==> config.mk <==
export PLATFORM = asap7
export DESIGN_NAME = move_arbiter
export DESIGN_NICKNAME = d
export VERILOG_FILES = /design/src/rtl/tzfe_pkg.sv /design/src/rtl/btn_debounce.sv /design/src/rtl/move_arbiter.sv
export SDC_FILE = /design/constraint.sdc
export NUM_CORES = 1
export LEC_CHECK = 0
export BUFFER_PORTS_ARGS = -buffer_cell BUFx2_ASAP7_75t_R
export CAP_MARGIN = 20
export CORE_MARGIN = 1
export CORE_UTILIZATION = 41
export CORNER = TC
export DETAILED_ROUTE_END_ITERATION = 16
export PLACE_DENSITY_LB_ADDON = 0.08
export SLEW_MARGIN = 10
export SYNTH_ARGS = -nofsm -noshare
export SYNTH_HDL_FRONTEND = slang
export SYNTH_SLANG_ARGS = --single-unit
export TNS_END_PERCENT = 50
==> constraint.sdc <==
# times in ps, capacitances in fF
create_clock -name Clk -period 700 [get_ports Clk]
set_clock_uncertainty 15 [all_clocks]
set_input_delay 70 -clock Clk [delete_from_list [all_inputs] [get_ports Clk]]
set_output_delay 70 -clock Clk [all_outputs]
set_load 1 [all_outputs]
==> src/rtl/tzfe_pkg.sv <==
// tzfe_pkg: shared direction, arbiter-state and debounce definitions for the 2048 input path.
package tzfe_pkg;
    typedef enum logic [1:0] {
        DIR_UP    = 2'd0,
        DIR_DOWN  = 2'd1,
        DIR_LEFT  = 2'd2,
        DIR_RIGHT = 2'd3
    } dir_t;

    typedef enum logic [1:0] {
        IDLE = 2'd0,
        PEND = 2'd1,
        LOCK = 2'd2
    } arb_state_t;

    localparam int DEBOUNCE_DEFAULT = 16;
endpackage

==> src/rtl/btn_debounce.sv <==
// btn_debounce: 2-FF synchroniser, debounce counter and registered rising-edge pulse for one button.
module btn_debounce
    import tzfe_pkg::*;
#(
    parameter int DEBOUNCE_CYCLES = DEBOUNCE_DEFAULT
) (
    input  logic Clk,
    input  logic Reset,
    input  logic raw,
    output logic rise
);
    localparam int CW = $clog2(DEBOUNCE_CYCLES);

    logic [1:0]    sync;
    logic [CW-1:0] cnt;
    logic          level;

    // cnt tracks consecutive synchronised samples that disagree with the current level
    always_ff @(posedge Clk or posedge Reset) begin
        if (Reset) begin
            sync  <= '0;
            cnt   <= '0;
            level <= 1'b0;
            rise  <= 1'b0;
        end else begin
            sync <= {sync[0], raw};
            rise <= 1'b0;
            if (sync[1] == level) begin
                cnt <= '0;
            end else if (cnt == CW'(DEBOUNCE_CYCLES - 1)) begin
                level <= sync[1];
                rise  <= sync[1];
                cnt   <= '0;
            end else begin
                cnt <= cnt + 1'b1;
            end
        end
    end
endmodule

==> src/rtl/move_arbiter.sv <==
// move_arbiter: debounces the direction/start buttons and delivers one round-robin arbitrated
// move command per press over a valid/ready handshake, with lockout while the game is over or won.
module move_arbiter
    import tzfe_pkg::*;
#(
    parameter int DEBOUNCE_CYCLES = DEBOUNCE_DEFAULT,
    parameter int DROP_W          = 8
) (
    input  logic              Clk,
    input  logic              Reset,
    input  logic [3:0]        btn_in,
    input  logic              start_in,
    input  logic              game_over,
    input  logic              game_win,
    input  logic              move_ready,
    output logic              move_valid,
    output logic [1:0]        move_dir,
    output logic              start_pulse,
    output logic [DROP_W-1:0] drop_count
);
    localparam int SW = DROP_W + 3;

    logic [3:0]        ev;
    logic              st_ev;
    arb_state_t        state;
    dir_t              last_grant;
    dir_t              win;
    logic              found;
    logic              lk;
    logic              xfer;
    logic [1:0]        idx;
    logic [2:0]        n_ev;
    logic [2:0]        inc;
    logic [SW-1:0]     sum;
    logic [DROP_W-1:0] drop_nx;

    for (genvar i = 0; i < 4; i++) begin : g_dir
        btn_debounce #(.DEBOUNCE_CYCLES(DEBOUNCE_CYCLES)) u_db (
            .Clk  (Clk),
            .Reset(Reset),
            .raw  (btn_in[i]),
            .rise (ev[i])
        );
    end

    btn_debounce #(.DEBOUNCE_CYCLES(DEBOUNCE_CYCLES)) u_start (
        .Clk  (Clk),
        .Reset(Reset),
        .raw  (start_in),
        .rise (st_ev)
    );

    always_comb begin
        win   = last_grant;
        found = 1'b0;
        idx   = '0;
        for (int k = 1; k <= 4; k++) begin
            idx = 2'(last_grant + k);
            if (ev[idx] && !found) begin
                found = 1'b1;
                win   = dir_t'(idx);
            end
        end
        n_ev = 3'(ev[0]) + 3'(ev[1]) + 3'(ev[2]) + 3'(ev[3]);
        lk   = game_over | game_win;
        xfer = move_valid & move_ready;
        // a granted event that cannot be loaded is counted together with the losers
        inc = (st_ev || lk || state == LOCK || !found) ? 3'd0 :
              (state == PEND && !xfer) ? n_ev : n_ev - 3'd1;
        sum     = SW'(drop_count) + SW'(inc);
        drop_nx = (sum > SW'({DROP_W{1'b1}})) ? '1 : sum[DROP_W-1:0];
    end

    always_ff @(posedge Clk or posedge Reset) begin
        if (Reset) begin
            state       <= IDLE;
            last_grant  <= DIR_RIGHT;
            move_valid  <= 1'b0;
            move_dir    <= '0;
            start_pulse <= 1'b0;
            drop_count  <= '0;
        end else begin
            start_pulse <= st_ev;
            drop_count  <= drop_nx;
            if (st_ev || lk) begin
                move_valid <= 1'b0;
                state      <= lk ? LOCK : IDLE;
            end else if (state == LOCK) begin
                state <= IDLE;
            end else if (found && (state == IDLE || xfer)) begin
                move_valid <= 1'b1;
                move_dir   <= win;
                state      <= PEND;
            end else if (xfer) begin
                move_valid <= 1'b0;
                state      <= IDLE;
            end
            if (!st_ev && !lk && state != LOCK && found)
                last_grant <= win;
        end
    end
endmodule

==> asap7_excerpts/config.mk <==
# Excerpt of asap7/config.mk
# A value set with ?= is a default, which the design's own settings replace.
export DONT_USE_CELLS          = *x1p*_ASAP7* *xp*_ASAP7*
export DONT_USE_CELLS          += SDF* ICG*
export MIN_ROUTING_LAYER       ?= M2
export MIN_CLK_ROUTING_LAYER   ?= M4
export MAX_ROUTING_LAYER       ?= M7
==> asap7_excerpts/tech.lef <==
# Excerpt of asap7/lef/asap7_tech_1x_201209.lef
LAYER M2
  TYPE ROUTING ;
  DIRECTION HORIZONTAL ;
  WIDTH 0.018 ;
  PITCH 0.045 0.036 ;
END M2
LAYER M3
  TYPE ROUTING ;
  DIRECTION VERTICAL ;
  PITCH 0.036 ;
  WIDTH 0.018 ;
END M3
LAYER M4
  TYPE ROUTING ;
  DIRECTION HORIZONTAL ;
  PITCH 0.048 ;
  WIDTH 0.024 ;
END M4
LAYER M5
  TYPE ROUTING ;
  DIRECTION VERTICAL ;
  PITCH 0.048 ;
  WIDTH 0.024 ;
END M5
LAYER M6
  TYPE ROUTING ;
  DIRECTION HORIZONTAL ;
  PITCH 0.064 ;
  WIDTH 0.032 ;
END M6
LAYER M7
  TYPE ROUTING ;
  DIRECTION VERTICAL ;
  PITCH 0.064 ;
  WIDTH 0.032 ;
  TYPE ROUTING ;
  DIRECTION VERTICAL ;
END M7
# Excerpt of asap7/lef/asap7sc7p5t_28_R_1x_220121a.lef
SITE asap7sc7p5t
  CLASS CORE ;
  SIZE 0.054 BY 0.270 ;
END asap7sc7p5t
==> asap7_excerpts/setRC.tcl <==
# Excerpt of asap7/setRC.tcl
# Resistance in kohm and capacitance in fF, per um of wire. Final timing uses extracted values instead.
set_layer_rc -layer M2 -resistance 4.62311E-02 -capacitance 1.84542E-01
set_layer_rc -layer M3 -resistance 3.63251E-02 -capacitance 1.53955E-01
set_layer_rc -layer M4 -resistance 2.03083E-02 -capacitance 1.89434E-01
set_layer_rc -layer M5 -resistance 1.93005E-02 -capacitance 1.71593E-01
set_layer_rc -layer M6 -resistance 1.18619E-02 -capacitance 1.76146E-01
set_layer_rc -layer M7 -resistance 1.25311E-02 -capacitance 1.47030E-01
set_wire_rc -signal -resistance 3.23151E-02 -capacitance 1.73323E-01
set_wire_rc -clock -resistance 5.13971E-02 -capacitance 1.44549E-01
==> asap7_excerpts/cells.lib <==
/* Parts of the Liberty data used for synthesis and timing (excerpt, values as in the source). It
   holds, for a selection of cell families, the type with the most instances after synthesis (run
   1). Some cells of the worst setup path after synthesis (run 1) are included. Some of that path's
   arcs have their delay table, with only the index points near the path's slews and loads. Where
   several tables fit an arc's edges, the slowest sets its delay; tables that set no delay on this
   path are left out. Units and nominal conditions, the same in each file, are given once.
   Everything else is left out. */
/* asap7/lib/NLDM/asap7sc7p5t_INVBUF_RVT_TT_nldm_220122.lib.gz */
library (asap7sc7p5t_INVBUF_RVT_TT_nldm_211120) {
  delay_model : table_lookup;
  capacitive_load_unit (1,ff);
  leakage_power_unit : "1pW";
  time_unit : "1ps";
  voltage_unit : "1V";
  input_threshold_pct_fall : 50;
  input_threshold_pct_rise : 50;
  nom_temperature : 25;
  nom_voltage : 0.7;
  output_threshold_pct_fall : 50;
  output_threshold_pct_rise : 50;
  slew_lower_threshold_pct_fall : 10;
  slew_lower_threshold_pct_rise : 10;
  slew_upper_threshold_pct_fall : 90;
  slew_upper_threshold_pct_rise : 90;
  operating_conditions (PVT_0P7V_25C) {
    process : 1;
    temperature : 25;
    voltage : 0.7;
  }
  lu_table_template (delay_template_7x7_x1) {
    variable_1 : input_net_transition;
    variable_2 : total_output_net_capacitance;
  }
  cell (INVx1_ASAP7_75t_R) {
    area : 0.04374;
    leakage_power () {
      value : 51.1588;
    }
    pin (Y) {
      direction : output;
      function : "!A";
      timing () {
        related_pin : "A";
        timing_sense : negative_unate;
        timing_type : combinational;
        cell_rise (delay_template_7x7_x1) {
          index_1 ("10, 20");
          index_2 ("0.72, 1.44, 2.88, 5.76");
          values ( \
            "8.69936, 11.6159, 17.3129, 28.738", \
            "11.5932, 15.2686, 21.1646, 32.4575" \
          );
        }
      }
    }
    pin (A) {
      direction : input;
      capacitance : 0.619928;
    }
  }
}
/* asap7/lib/NLDM/asap7sc7p5t_OA_RVT_TT_nldm_211120.lib.gz */
library (asap7sc7p5t_OA_RVT_TT_nldm_211120) {
  lu_table_template (delay_template_7x7_x1) {
    variable_1 : input_net_transition;
    variable_2 : total_output_net_capacitance;
  }
  cell (OAI21x1_ASAP7_75t_R) {
    area : 0.11664;
    pin (Y) {
      direction : output;
      function : "(!A1 * !A2) + (!B)";
      timing () {
        related_pin : "B";
        timing_sense : negative_unate;
        timing_type : combinational;
        when : "(!A1 * A2)";
        cell_rise (delay_template_7x7_x1) {
          index_1 ("5, 10, 20");
          index_2 ("0.72, 1.44");
          values ( \
            "5.88369, 7.38164", \
            "7.60253, 9.22537", \
            "10.0604, 12.2765" \
          );
        }
      }
    }
    pin (A1) {
      direction : input;
      capacitance : 1.1124;
    }
    pin (A2) {
      direction : input;
      capacitance : 0.952497;
    }
    pin (B) {
      direction : input;
      capacitance : 1.25069;
    }
  }
}
/* asap7/lib/NLDM/asap7sc7p5t_SEQ_RVT_TT_nldm_220123.lib */
library (asap7sc7p5t_SEQ_RVT_TT_nldm_220123) {
  lu_table_template (delay_template_7x7) {
    variable_1 : input_net_transition;
    variable_2 : total_output_net_capacitance;
  }
  cell (DFFASRHQNx1_ASAP7_75t_R) {
    area : 0.37908;
    leakage_power () {
      value : 288.555;
    }
    pin (QN) {
      direction : output;
      function : "IQN";
      timing () {
        related_pin : "CLK";
        timing_sense : non_unate;
        timing_type : rising_edge;
        cell_fall (delay_template_7x7) {
          index_1 ("5, 10, 20");
          index_2 ("2.88, 5.76");
          values ( \
            "67.2161, 80.6453", \
            "68.9454, 82.3745", \
            "72.3062, 85.7377" \
          );
        }
      }
    }
    pin (CLK) {
      direction : input;
      capacitance : 0.462899;
    }
    pin (D) {
      direction : input;
      capacitance : 0.561679;
    }
    pin (RESETN) {
      direction : input;
      capacitance : 0.73979;
    }
    pin (SETN) {
      direction : input;
      capacitance : 1.07945;
    }
    ff (IQN,IQNN) {
      clear : "!SETN";
      clocked_on : "CLK";
      next_state : "!D";
      preset : "!RESETN";
    }
  }
}
/* asap7/lib/NLDM/asap7sc7p5t_SIMPLE_RVT_TT_nldm_211120.lib.gz */
library (asap7sc7p5t_SIMPLE_RVT_TT_nldm_211120) {
  lu_table_template (delay_template_7x7_x1) {
    variable_1 : input_net_transition;
    variable_2 : total_output_net_capacitance;
  }
  cell (AND3x1_ASAP7_75t_R) {
    area : 0.08748;
    leakage_power () {
      value : 100.76;
    }
    pin (Y) {
      direction : output;
      function : "(A * B * C)";
    }
    pin (A) {
      direction : input;
      capacitance : 0.589755;
    }
    pin (B) {
      direction : input;
      capacitance : 0.553015;
    }
    pin (C) {
      direction : input;
      capacitance : 0.55229;
    }
  }
  cell (FAx1_ASAP7_75t_R) {
    area : 0.20412;
    pin (CON) {
      direction : output;
      function : "(!A * !B) + (!A * !CI) + (!B * !CI)";
    }
    pin (SN) {
      direction : output;
      function : "(A * B * !CI) + (A * !B * CI) + (!A * B * CI) + (!A * !B * !CI)";
      timing () {
        related_pin : "B";
        timing_sense : non_unate;
        timing_type : combinational;
        cell_rise (delay_template_7x7_x1) {
          index_1 ("20, 40, 80");
          index_2 ("0.72, 1.44, 2.88, 5.76");
          values ( \
            "37.8164, 50.7684, 76.449, 127.182", \
            "43.6378, 56.883, 82.5032, 133.202", \
            "52.8083, 67.8347, 95.5923, 146.396" \
          );
        }
      }
    }
    pin (A) {
      direction : input;
      capacitance : 1.82696;
    }
    pin (B) {
      direction : input;
      capacitance : 1.99671;
    }
    pin (CI) {
      direction : input;
      capacitance : 1.49446;
    }
  }
  cell (MAJx2_ASAP7_75t_R) {
    area : 0.13122;
    pin (Y) {
      direction : output;
      function : "(A * B) + (A * C) + (B * C)";
      timing () {
        related_pin : "B";
        timing_sense : positive_unate;
        timing_type : combinational;
        when : "(A * !C)";
        cell_fall (delay_template_7x7_x1) {
          index_1 ("10, 20, 40");
          index_2 ("1.44, 2.88");
          values ( \
            "30.0262, 33.5623", \
            "32.8872, 36.4411", \
            "39.22, 42.7396" \
          );
        }
      }
    }
    pin (A) {
      direction : input;
      capacitance : 0.597618;
    }
    pin (B) {
      direction : input;
      capacitance : 1.12771;
    }
    pin (C) {
      direction : input;
      capacitance : 0.95901;
    }
  }
  cell (NAND2x1_ASAP7_75t_R) {
    area : 0.08748;
    leakage_power () {
      value : 91.2355;
    }
    pin (Y) {
      direction : output;
      function : "(!A) + (!B)";
    }
    pin (A) {
      direction : input;
      capacitance : 0.990183;
    }
    pin (B) {
      direction : input;
      capacitance : 0.990331;
    }
  }
  cell (OR3x1_ASAP7_75t_R) {
    area : 0.08748;
    pin (Y) {
      direction : output;
      function : "(A) + (B) + (C)";
      timing () {
        related_pin : "C";
        timing_sense : positive_unate;
        timing_type : combinational;
        cell_fall (delay_template_7x7_x1) {
          index_1 ("5, 10, 20");
          index_2 ("0.72, 1.44, 2.88");
          values ( \
            "27.9606, 31.5357, 37.4773", \
            "29.074, 32.6708, 38.621", \
            "31.1625, 34.7543, 40.6799" \
          );
        }
      }
    }
    pin (A) {
      direction : input;
      capacitance : 0.591509;
    }
    pin (B) {
      direction : input;
      capacitance : 0.553062;
    }
    pin (C) {
      direction : input;
      capacitance : 0.553348;
    }
  }
  cell (XOR2x2_ASAP7_75t_R) {
    area : 0.16038;
    pin (Y) {
      direction : output;
      function : "(A * !B) + (!A * B)";
      timing () {
        related_pin : "B";
        timing_sense : positive_unate;
        timing_type : combinational;
        when : "!A";
        cell_fall (delay_template_7x7_x1) {
          index_1 ("10, 20, 40");
          index_2 ("1.44, 2.88, 5.76");
          values ( \
            "27.651, 31.2675, 37.1848", \
            "30.3008, 33.9203, 39.8273", \
            "35.2004, 38.8317, 44.7506" \
          );
        }
      }
    }
    pin (A) {
      direction : input;
      capacitance : 0.920837;
    }
    pin (B) {
      direction : input;
      capacitance : 0.972031;
    }
  }
}
**Use of the excerpt's cells after synthesis (run 1)**

Cells by type:

| library cell | number | area of all instances (µm²) |
|---|---|---|
| DFFASRHQNx1 | 56 | 21.228 |
| INVx1 | 38 | 1.662 |
| NAND2x1 | 18 | 1.575 |
| AND3x1 | 16 | 1.400 |
| XOR2x2 | 11 | 1.764 |
| OAI21x1 | 11 | 1.283 |
| OR3x1 | 10 | 0.875 |
| FAx1 | 2 | 0.408 |
| MAJx2 | 1 | 0.131 |
| types not in the excerpt (21) | 80 | 8.413 |
| all cells | 243 | 38.739 |

**Worst setup path after synthesis (run 1), arc by arc**

No wires, ideal clock.

- Kind: flip-flop to flip-flop
- Launch clock arrival: 0.0 ps

Arcs:

| library cell | pins | edge in and out | input slew (ps) | load capacitance (fF) | arc delay (ps) |
|---|---|---|---|---|---|
| DFFASRHQNx1 | CLK -> QN | rise -> fall | 0.0 | 4.25 | 71.9 |
| FAx1 | B -> SN | fall -> rise | 46.8 | 2.64 | 80.4 |
| XNOR2x2 | B -> Y | rise -> fall | 86.2 | 2.72 | 51.6 |
| XOR2x2 | B -> Y | fall -> fall | 17.2 | 1.66 | 30.1 |
| OR3x1 | C -> Y | fall -> fall | 12.6 | 0.62 | 29.1 |
| INVx1 | A -> Y | fall -> rise | 12.0 | 2.61 | 17.0 |
| FAx1 | CI -> CON | rise -> fall | 25.7 | 1.96 | 28.1 |
| MAJx2 | B -> Y | fall -> fall | 39.7 | 0.57 | 37.0 |
| OR4x1 | D -> Y | fall -> fall | 10.2 | 0.84 | 38.4 |
| XNOR2x2 | B -> Y | fall -> fall | 15.4 | 1.25 | 28.2 |
| OAI21x1 | B -> Y | fall -> rise | 11.6 | 0.56 | 7.6 |

- Arrival: 419.4 ps
- Required time: 657.3 ps
- Slack: 237.9 ps

==> run metrics, run 1 <==
Core ar.=91.3 sq um; max_slew headroom=0.579; register area share after synthesis=0.548; Slew @ Worst Pin=135 ps; # nets final=348; first-pass GRT wire length=929 um; critical path class=reg -> reg; Yosys reg bits=56; DR pass1 iterations=2; Die Span Y=11.7 um; endpoints failing setup=0; DR vias/cell=5.71; Worst-path clk slew=47 ps; Initial Utilization=0.424; final hold vios=0; diodes inserted=0; CTS Buf Count=5; largest net degree at the start of global routing=33; setup TNS=0 ps; M2 Routed Length=222 um; outcome=finished clean; yosys synthesis warning count=1; DRC Markers=0; Routed Antenna Nets=0; Yosys top cell area share=0.548; I/O pin count=22; DRT iter0 DRCs=about 60; DPL Wire Length=404 um; H-tree depth=2; placer congestion estimate=0.574; post-cts gate resize count=0; Die X-Extent=11.7 um; Min Clock Period, post-route=~490 ps; Clock Tree Buf Depth=2; FP Rows=35; Finished Layout Cells=407; final-layout fill cell count=roughly 460; CP Launch Type=flop; PnR worst setup slack=214 ps; CTS tree=done; Final Cycle Share=0.695; FF/Latch Area=21.2 sq um; Crit Path Max Fanout=5; static leakage=32.2 nW; Via Count=roughly 2,300; Synth area leaders=DFFASRHQNx1, XOR2x2, INVx1; Setup crit end kind=flop; Total Routing Usage GR=0.0509; IO Port Bufs=21; vias in the first global route=2,170; worst hold path type=in -> reg; pwr/cell area=approximately 2700 nW/um^2; routed length per placed instance=roughly 1.3 um; Final Max Tran Viols=0; DP Worst Slack=218 ps; Worst VDD drop=0.776 mV; Syn Inst Count=243; GR Overflow Total=0; Sink Count=between 50 and 60; Yosys cell types=30; Avg Cell Area, Syn=between 0.15 and 0.2 sq um; share of layout cells above drive strength 1=0.303; Synth area leader=DFFASRHQNx1; max_cap viols=0; mapped cell area=38.7 sq um; Clk Latency, worst-skew pair=59 ps; Fmax=2.06 GHz; wire length on M3=266 um; Final Total Pwr=125 uW; WP data arrival=511 ps; post-CTS setup buffers=0; Die ar.=roughly 140 sq um; RSZ-0062 raised after global routing=no; routed wire length=532 um; Worst EP required=725 ps; # hold bufs at CTS=5; Clock Tree Root=BUFx2; wire length on M4=29 um; area of the multi-input gates=15.5 sq um; area added between synthesis and finish=19.0%; placed cell count=roughly 400
==> logic make-up (layout without fill, tap and decap cells) <==
kind of cell	after synthesis	in the layout	share of synthesized area
other	1	56	0.00113
XOR/XNOR	15	15	0.0621
adder cells (fa/ha/maj)	3	3	0.0139
flip-flops	56	56	0.548
AND/OR/NAND/NOR	78	78	0.181
buffers and inverters	42	81	0.0512
AO/OA/AOI/OAI	48	48	0.143
==> cells in the final DEF, fill, tap and decap left out <==
cell and count:
DFFASRHQNx1 56, TIEHIx1 56, INVx1 37, BUFx2 37
NAND2x1 18, AND3x1 16, OA21x2 14, AND2x2 14
OAI21x1 11, XOR2x2 11, OR3x1 10, AO21x1 8
OR2x2 7, NOR2x1 6, OA211x2 5, INVx2 4
XNOR2x2 4, OR4x1 3, OAI22x1 2, AOI21x1 2
OR5x1 2, AOI211x1 2, FAx1 2, AO22x1 1
AO32x1 1, AND4x1 1, OA222x2 1, AO211x2 1
MAJx2 1, NOR3x1 1, INVx4 1, BUFx8 1
BUFx3 1
==> worst paths after layout <==
check	startpoint	end	slack [ps]	cells past startpoint
min in group asynchronous	Reset	g_dir[1].u_db.sync[0]$_DFF_PP0_	19	2
max reg2reg	g_dir[1].u_db.rise$_DFF_PP0_	drop_count[6]$_DFF_PP0_	214	10
min reg2reg	g_dir[3].u_db.sync[0]$_DFF_PP0_	g_dir[3].u_db.sync[1]$_DFF_PP0_	29	1
max	g_dir[1].u_db.rise$_DFF_PP0_	drop_count[6]$_DFF_PP0_	214	10
min	game_win	state[1]$_DFFE_PP0P_	14	3
max in group asynchronous	Reset	last_grant[1]$_DFFE_PP1P_	528	3
==> state kept, by name, summed over array words and instances (netlist names) <==
register          flops
g_dir.u_db.level      4
u_start.sync          2
move_dir              2
drop_count            8
state                 2
g_dir.u_db.sync       8
move_valid            1
start_pulse           1
g_dir.u_db.cnt       16
u_start.cnt           4
last_grant            2
u_start.level         1
u_start.rise          1
g_dir.u_db.rise       4
==> Yosys cell counts <==
cell type	number
DFFASRHQNx1	56
INVx1	38
NAND2x1	18
AND3x1	16
AND2x2	14
OA21x2	14
OAI21x1	11
XOR2x2	11
OR3x1	10
AO21x1	8
OR2x2	7
NOR2x1	6
OA211x2	5
XNOR2x2	4
INVx2	3
OR4x1	3
AOI211x1	2
AOI21x1	2
FAx1	2
OAI22x1	2
OR5x1	2
AND4x1	1
AO211x2	1
AO22x1	1
AO32x1	1
BUFx6f	1
MAJx2	1
NOR3x1	1
OA222x2	1
TIEHIx1	1
==> per-layer routing <==
layer,GRT usage,vias to the layer above,part of all wire
M7,0,-,0
M6,0,0,0
M5,0.0155,0,0.026
M4,0.0176,14,0.055
M3,0.103,59,0.50
M2,0.113,1335,0.42
M1,-,917,-
==> critical path: stages, from the launching register on <==
cell	delay, ps
DFFASRHQNx1	88
FAx1	88
INVx1	28
OA21x2	33
OR4x1	47
AOI21x1	22
FAx1	33
MAJx2	38
OR4x1	39
XNOR2x2	29
OAI21x1	8
==> power by group <==
group | switching [mW] | internal, mW
Combinational | 0.00690 | 0.00618
Clock | 0.0293 | 0.0143
Sequential | 0.00291 | 0.0657
==> per-stage QoR <==
step | util | hold WS (ps) | instance area [sq um]
6_report | 0.505 | 13.9 | 46.1
5_1_grt | 0.505 | 11.1 | 46.1
4_1_cts | 0.501 | 1.20 | 45.7
3_5_place_dp | 0.489 | 32.0 | 44.7
3_3_place_gp | 0.489 | 31.7 | 44.7
2_1_floorplan | - | 31.6 | 41.1
==> final cells by class <==
type,instances,area share
flip-flops and latches,56,0.460
tie cells,56,0.0531
clock buffers,7,0.0133
clock inverters,1,0.00190
multi-input cells,144,0.336
inverters,41,0.0402
repair buffers,32,0.0509
well taps,70,0.0443
Note: power is estimated with default switching activity, not from simulation.
==> inputs of run 2 (changes only) <==
==> constraint.sdc (replaced) <==
# times in ps, capacitances in fF
create_clock -name Clk -period 510 [get_ports Clk]
set_clock_uncertainty 15 [all_clocks]
set_input_delay 51 -clock Clk [delete_from_list [all_inputs] [get_ports Clk]]
set_output_delay 51 -clock Clk [all_outputs]
set_load 1 [all_outputs]
==> run 2 against run 1 <==
Against the previous run:
- power rose by 38%
- clock-buffer cell count did not move
- worst setup slack got worse by 190 ps
- routed wire length rose by 3.4%
- critical endpoint unchanged
- largest cell class unchanged
- highest routed layer unchanged
==> run metrics, run 2 (synthesis gave the netlist of run 1 again) <==
largest net degree at the start of global routing=35 (+6.1%); CTS tree=done; R2R Path End=drop_count[6]$_DFF_PP0_; static leakage=32.8 nW (+1.7%); post-route cell area=46.7 sq um (+1.3%); Slew @ Worst Pin=109 ps (-25.4 ps); Fmax=2.06 GHz (+0.44%); placed cell count=389 (unchanged); Initial Utilization=0.424 (unchanged); I/O pin count=22 (unchanged); hold depth=3 (unchanged); Largest regs=g_dir.u_db.cnt (16), drop_count (8), g_dir.u_db.sync (8); max_slew headroom=0.658 (+0.0795); Routed Antenna Nets=0 (unchanged); GR Overflow Total=0 (unchanged); Min Clock Period, post-route=484 ps (-2.13 ps); DRC Markers=0 (unchanged); largest register by flop count=g_dir.u_db.cnt; RSZ-0062 raised after global routing=no; Final Total Pwr=173 uW (+38%); CP bufs+invs=1 (unchanged); diodes inserted=0 (unchanged); Core ar.=91.3 sq um (unchanged); Via Count=2,370 (+1.9%); # nets final=356 (+2.3%); max FFs per register=16 (unchanged); H-tree depth=2 (unchanged); Crit Path Max Fanout=5 (unchanged); Clock Tree Buf Depth=2 (unchanged); DPL Wire Length=407 um (+0.84%); post-CTS setup buffers=0 (unchanged); outcome=finished clean; FP Rows=35 (unchanged); slowest CP cell=DFFASRHQNx1; final hold vios=0 (unchanged); CP Launch Type=flop; HP Start=move_ready; top cell family by delay on the critical path=adder cells; routed length per placed instance=1.33 um (+1.4%); Setup crit end kind=flop; DR pass1 iterations=3 (+1); R2R Path Start=g_dir[1].u_db.rise$_DFF_PP0_; DRT iter0 DRCs=81 (+33%); critical path class=reg -> reg; share of layout cells above drive strength 1=0.319 (+0.0162); dpl cell area=44.7 sq um (unchanged); worst hold path type=in -> reg; endpoint of the worst hold path=move_valid$_DFFE_PP0P_; max incr delay on CP=88 ps (about the same); routed wire length=550 um (+3.4%); Worst-path clk slew=49 ps (+2 ps); DR vias/cell=5.71 (about the same); Clk Latency, worst-skew pair=59 ps (about the same); r2r setup slk=26 ps (-188 ps); placer congestion estimate=0.577 (+0.54%); Worst EP required=535 ps (-190 ps); Die ar.=137 sq um (unchanged); Final Max Tran Viols=0 (unchanged); Die X-Extent=11.7 um (unchanged); area added between synthesis and finish=20.5%; IO Port Bufs=21 (unchanged); Clock Tree Root=BUFx2; pwr/cell area=3710 nW/um^2 (+36%); cells on worst reg2reg path=10 (unchanged); WP data arrival=509 ps (-2 ps); max_cap viols=0 (unchanged); CTS Buf Count=5 (unchanged); Final Cycle Share=0.950 (+0.255); Die Span Y=11.7 um (unchanged); final-layout fill cell count=505 (+9.5%); Total Routing Usage GR=0.0529 (+0.00198); first-pass GRT wire length=969 um (+4.3%); Finished Layout Cells=415 (+2.0%); vias in the first global route=2,287 (+5.4%); setup TNS=0 ps (unchanged); commonest non-fill, non-tap cells in the layout=DFFASRHQNx1, TIEHIx1, BUFx2; Sink Count=56 (unchanged); endpoints failing setup=0 (unchanged); CP cell instances=FAx1 -> INVx1 -> OA21x2 -> OR4x1 -> AOI21x1 -> FAx1 -> MAJx2 -> OR4x1 -> XNOR2x2 -> OAI21x1; Worst VDD drop=1.42 mV (+83%)
## run 2: cell types whose count changed in the layout (fill, tap and decap cells not counted)
cell	change
BUFx2	+8
## run 2: layout make-up
class / count / area, sq um / area share
clock buffer: 7 / 0.612 / 0.0131
clock inverter: 1 / 0.0875 / 0.00187
inverter: 41 / 1.85 / 0.0397
multi-input combinational: 144 / 15.5 / 0.332
sequential: 56 / 21.2 / 0.455
tap: 70 / 2.04 / 0.0437
tie: 56 / 2.45 / 0.0525
timing repair buffer: 40 / 2.93 / 0.0628
## run 2: stage by stage
step / util / setup slack, ps / hold slack [ps]
global route: 0.511 / 7.82 / 2.89
CTS: 0.511 / 23.4 / 2.47
floorplan: - / 47.9 / 25.6
detailed placement: 0.489 / 30.0 / 32.4
finish: 0.511 / 25.7 / 5.78
global placement: 0.489 / 35.2 / 31.9
## run 2: worst register-to-register path, stage delays in order (launching register included)
cell,delay [ps]
DFFASRHQNx1,88
FAx1,87
INVx1,29
OA21x2,33
OR4x1,47
AOI21x1,22
FAx1,32
MAJx2,38
OR4x1,39
XNOR2x2,28
OAI21x1,8
## run 2: routing by layer
layer | vias up | global-route usage | wire length (um)
M1 | 933 | - | -
M2 | 1358 | 0.114 | 223
M3 | 64 | 0.109 | 278
M4 | 15 | 0.0179 | 30
M5 | 0 | 0.0177 | 17
M6 | 0 | 0 | 0
M7 | - | 0 | 0
## run 2: what timing repair did
action / 4_1_cts / 5_1_grt
hold endpoints to repair: 26 / 0
endpoints found under the setup margin: 0 / 0
hold buffers: 18 / 0
resized for setup: 0 / 0
## run 2: worst max-delay path by stage
stage	start	to	slack (ps)	cells past startpoint
finish	g_dir[1].u_db.rise$_DFF_PP0_	drop_count[6]$_DFF_PP0_	26	10
global route	g_dir[1].u_db.rise$_DFF_PP0_	drop_count[6]$_DFF_PP0_	8	10
CTS	g_dir[1].u_db.rise$_DFF_PP0_	drop_count[6]$_DFF_PP0_	23	10
detailed placement	g_dir[1].u_db.rise$_DFF_PP0_	drop_count[6]$_DFF_PP0_	30	10
global placement	g_dir[1].u_db.rise$_DFF_PP0_	drop_count[6]$_DFF_PP0_	35	10
floorplan	g_dir[1].u_db.rise$_DFF_PP0_	drop_count[6]$_DFF_PP0_	48	10
## run 2: where the power goes
group	leakage, nW	total, mW	internal (mW)	switching, mW
combinational	23.0	0.0191	0.00926	0.00977
sequential	9.03	0.0941	0.0901	0.00396
clock	0.750	0.0600	0.0196	0.0404
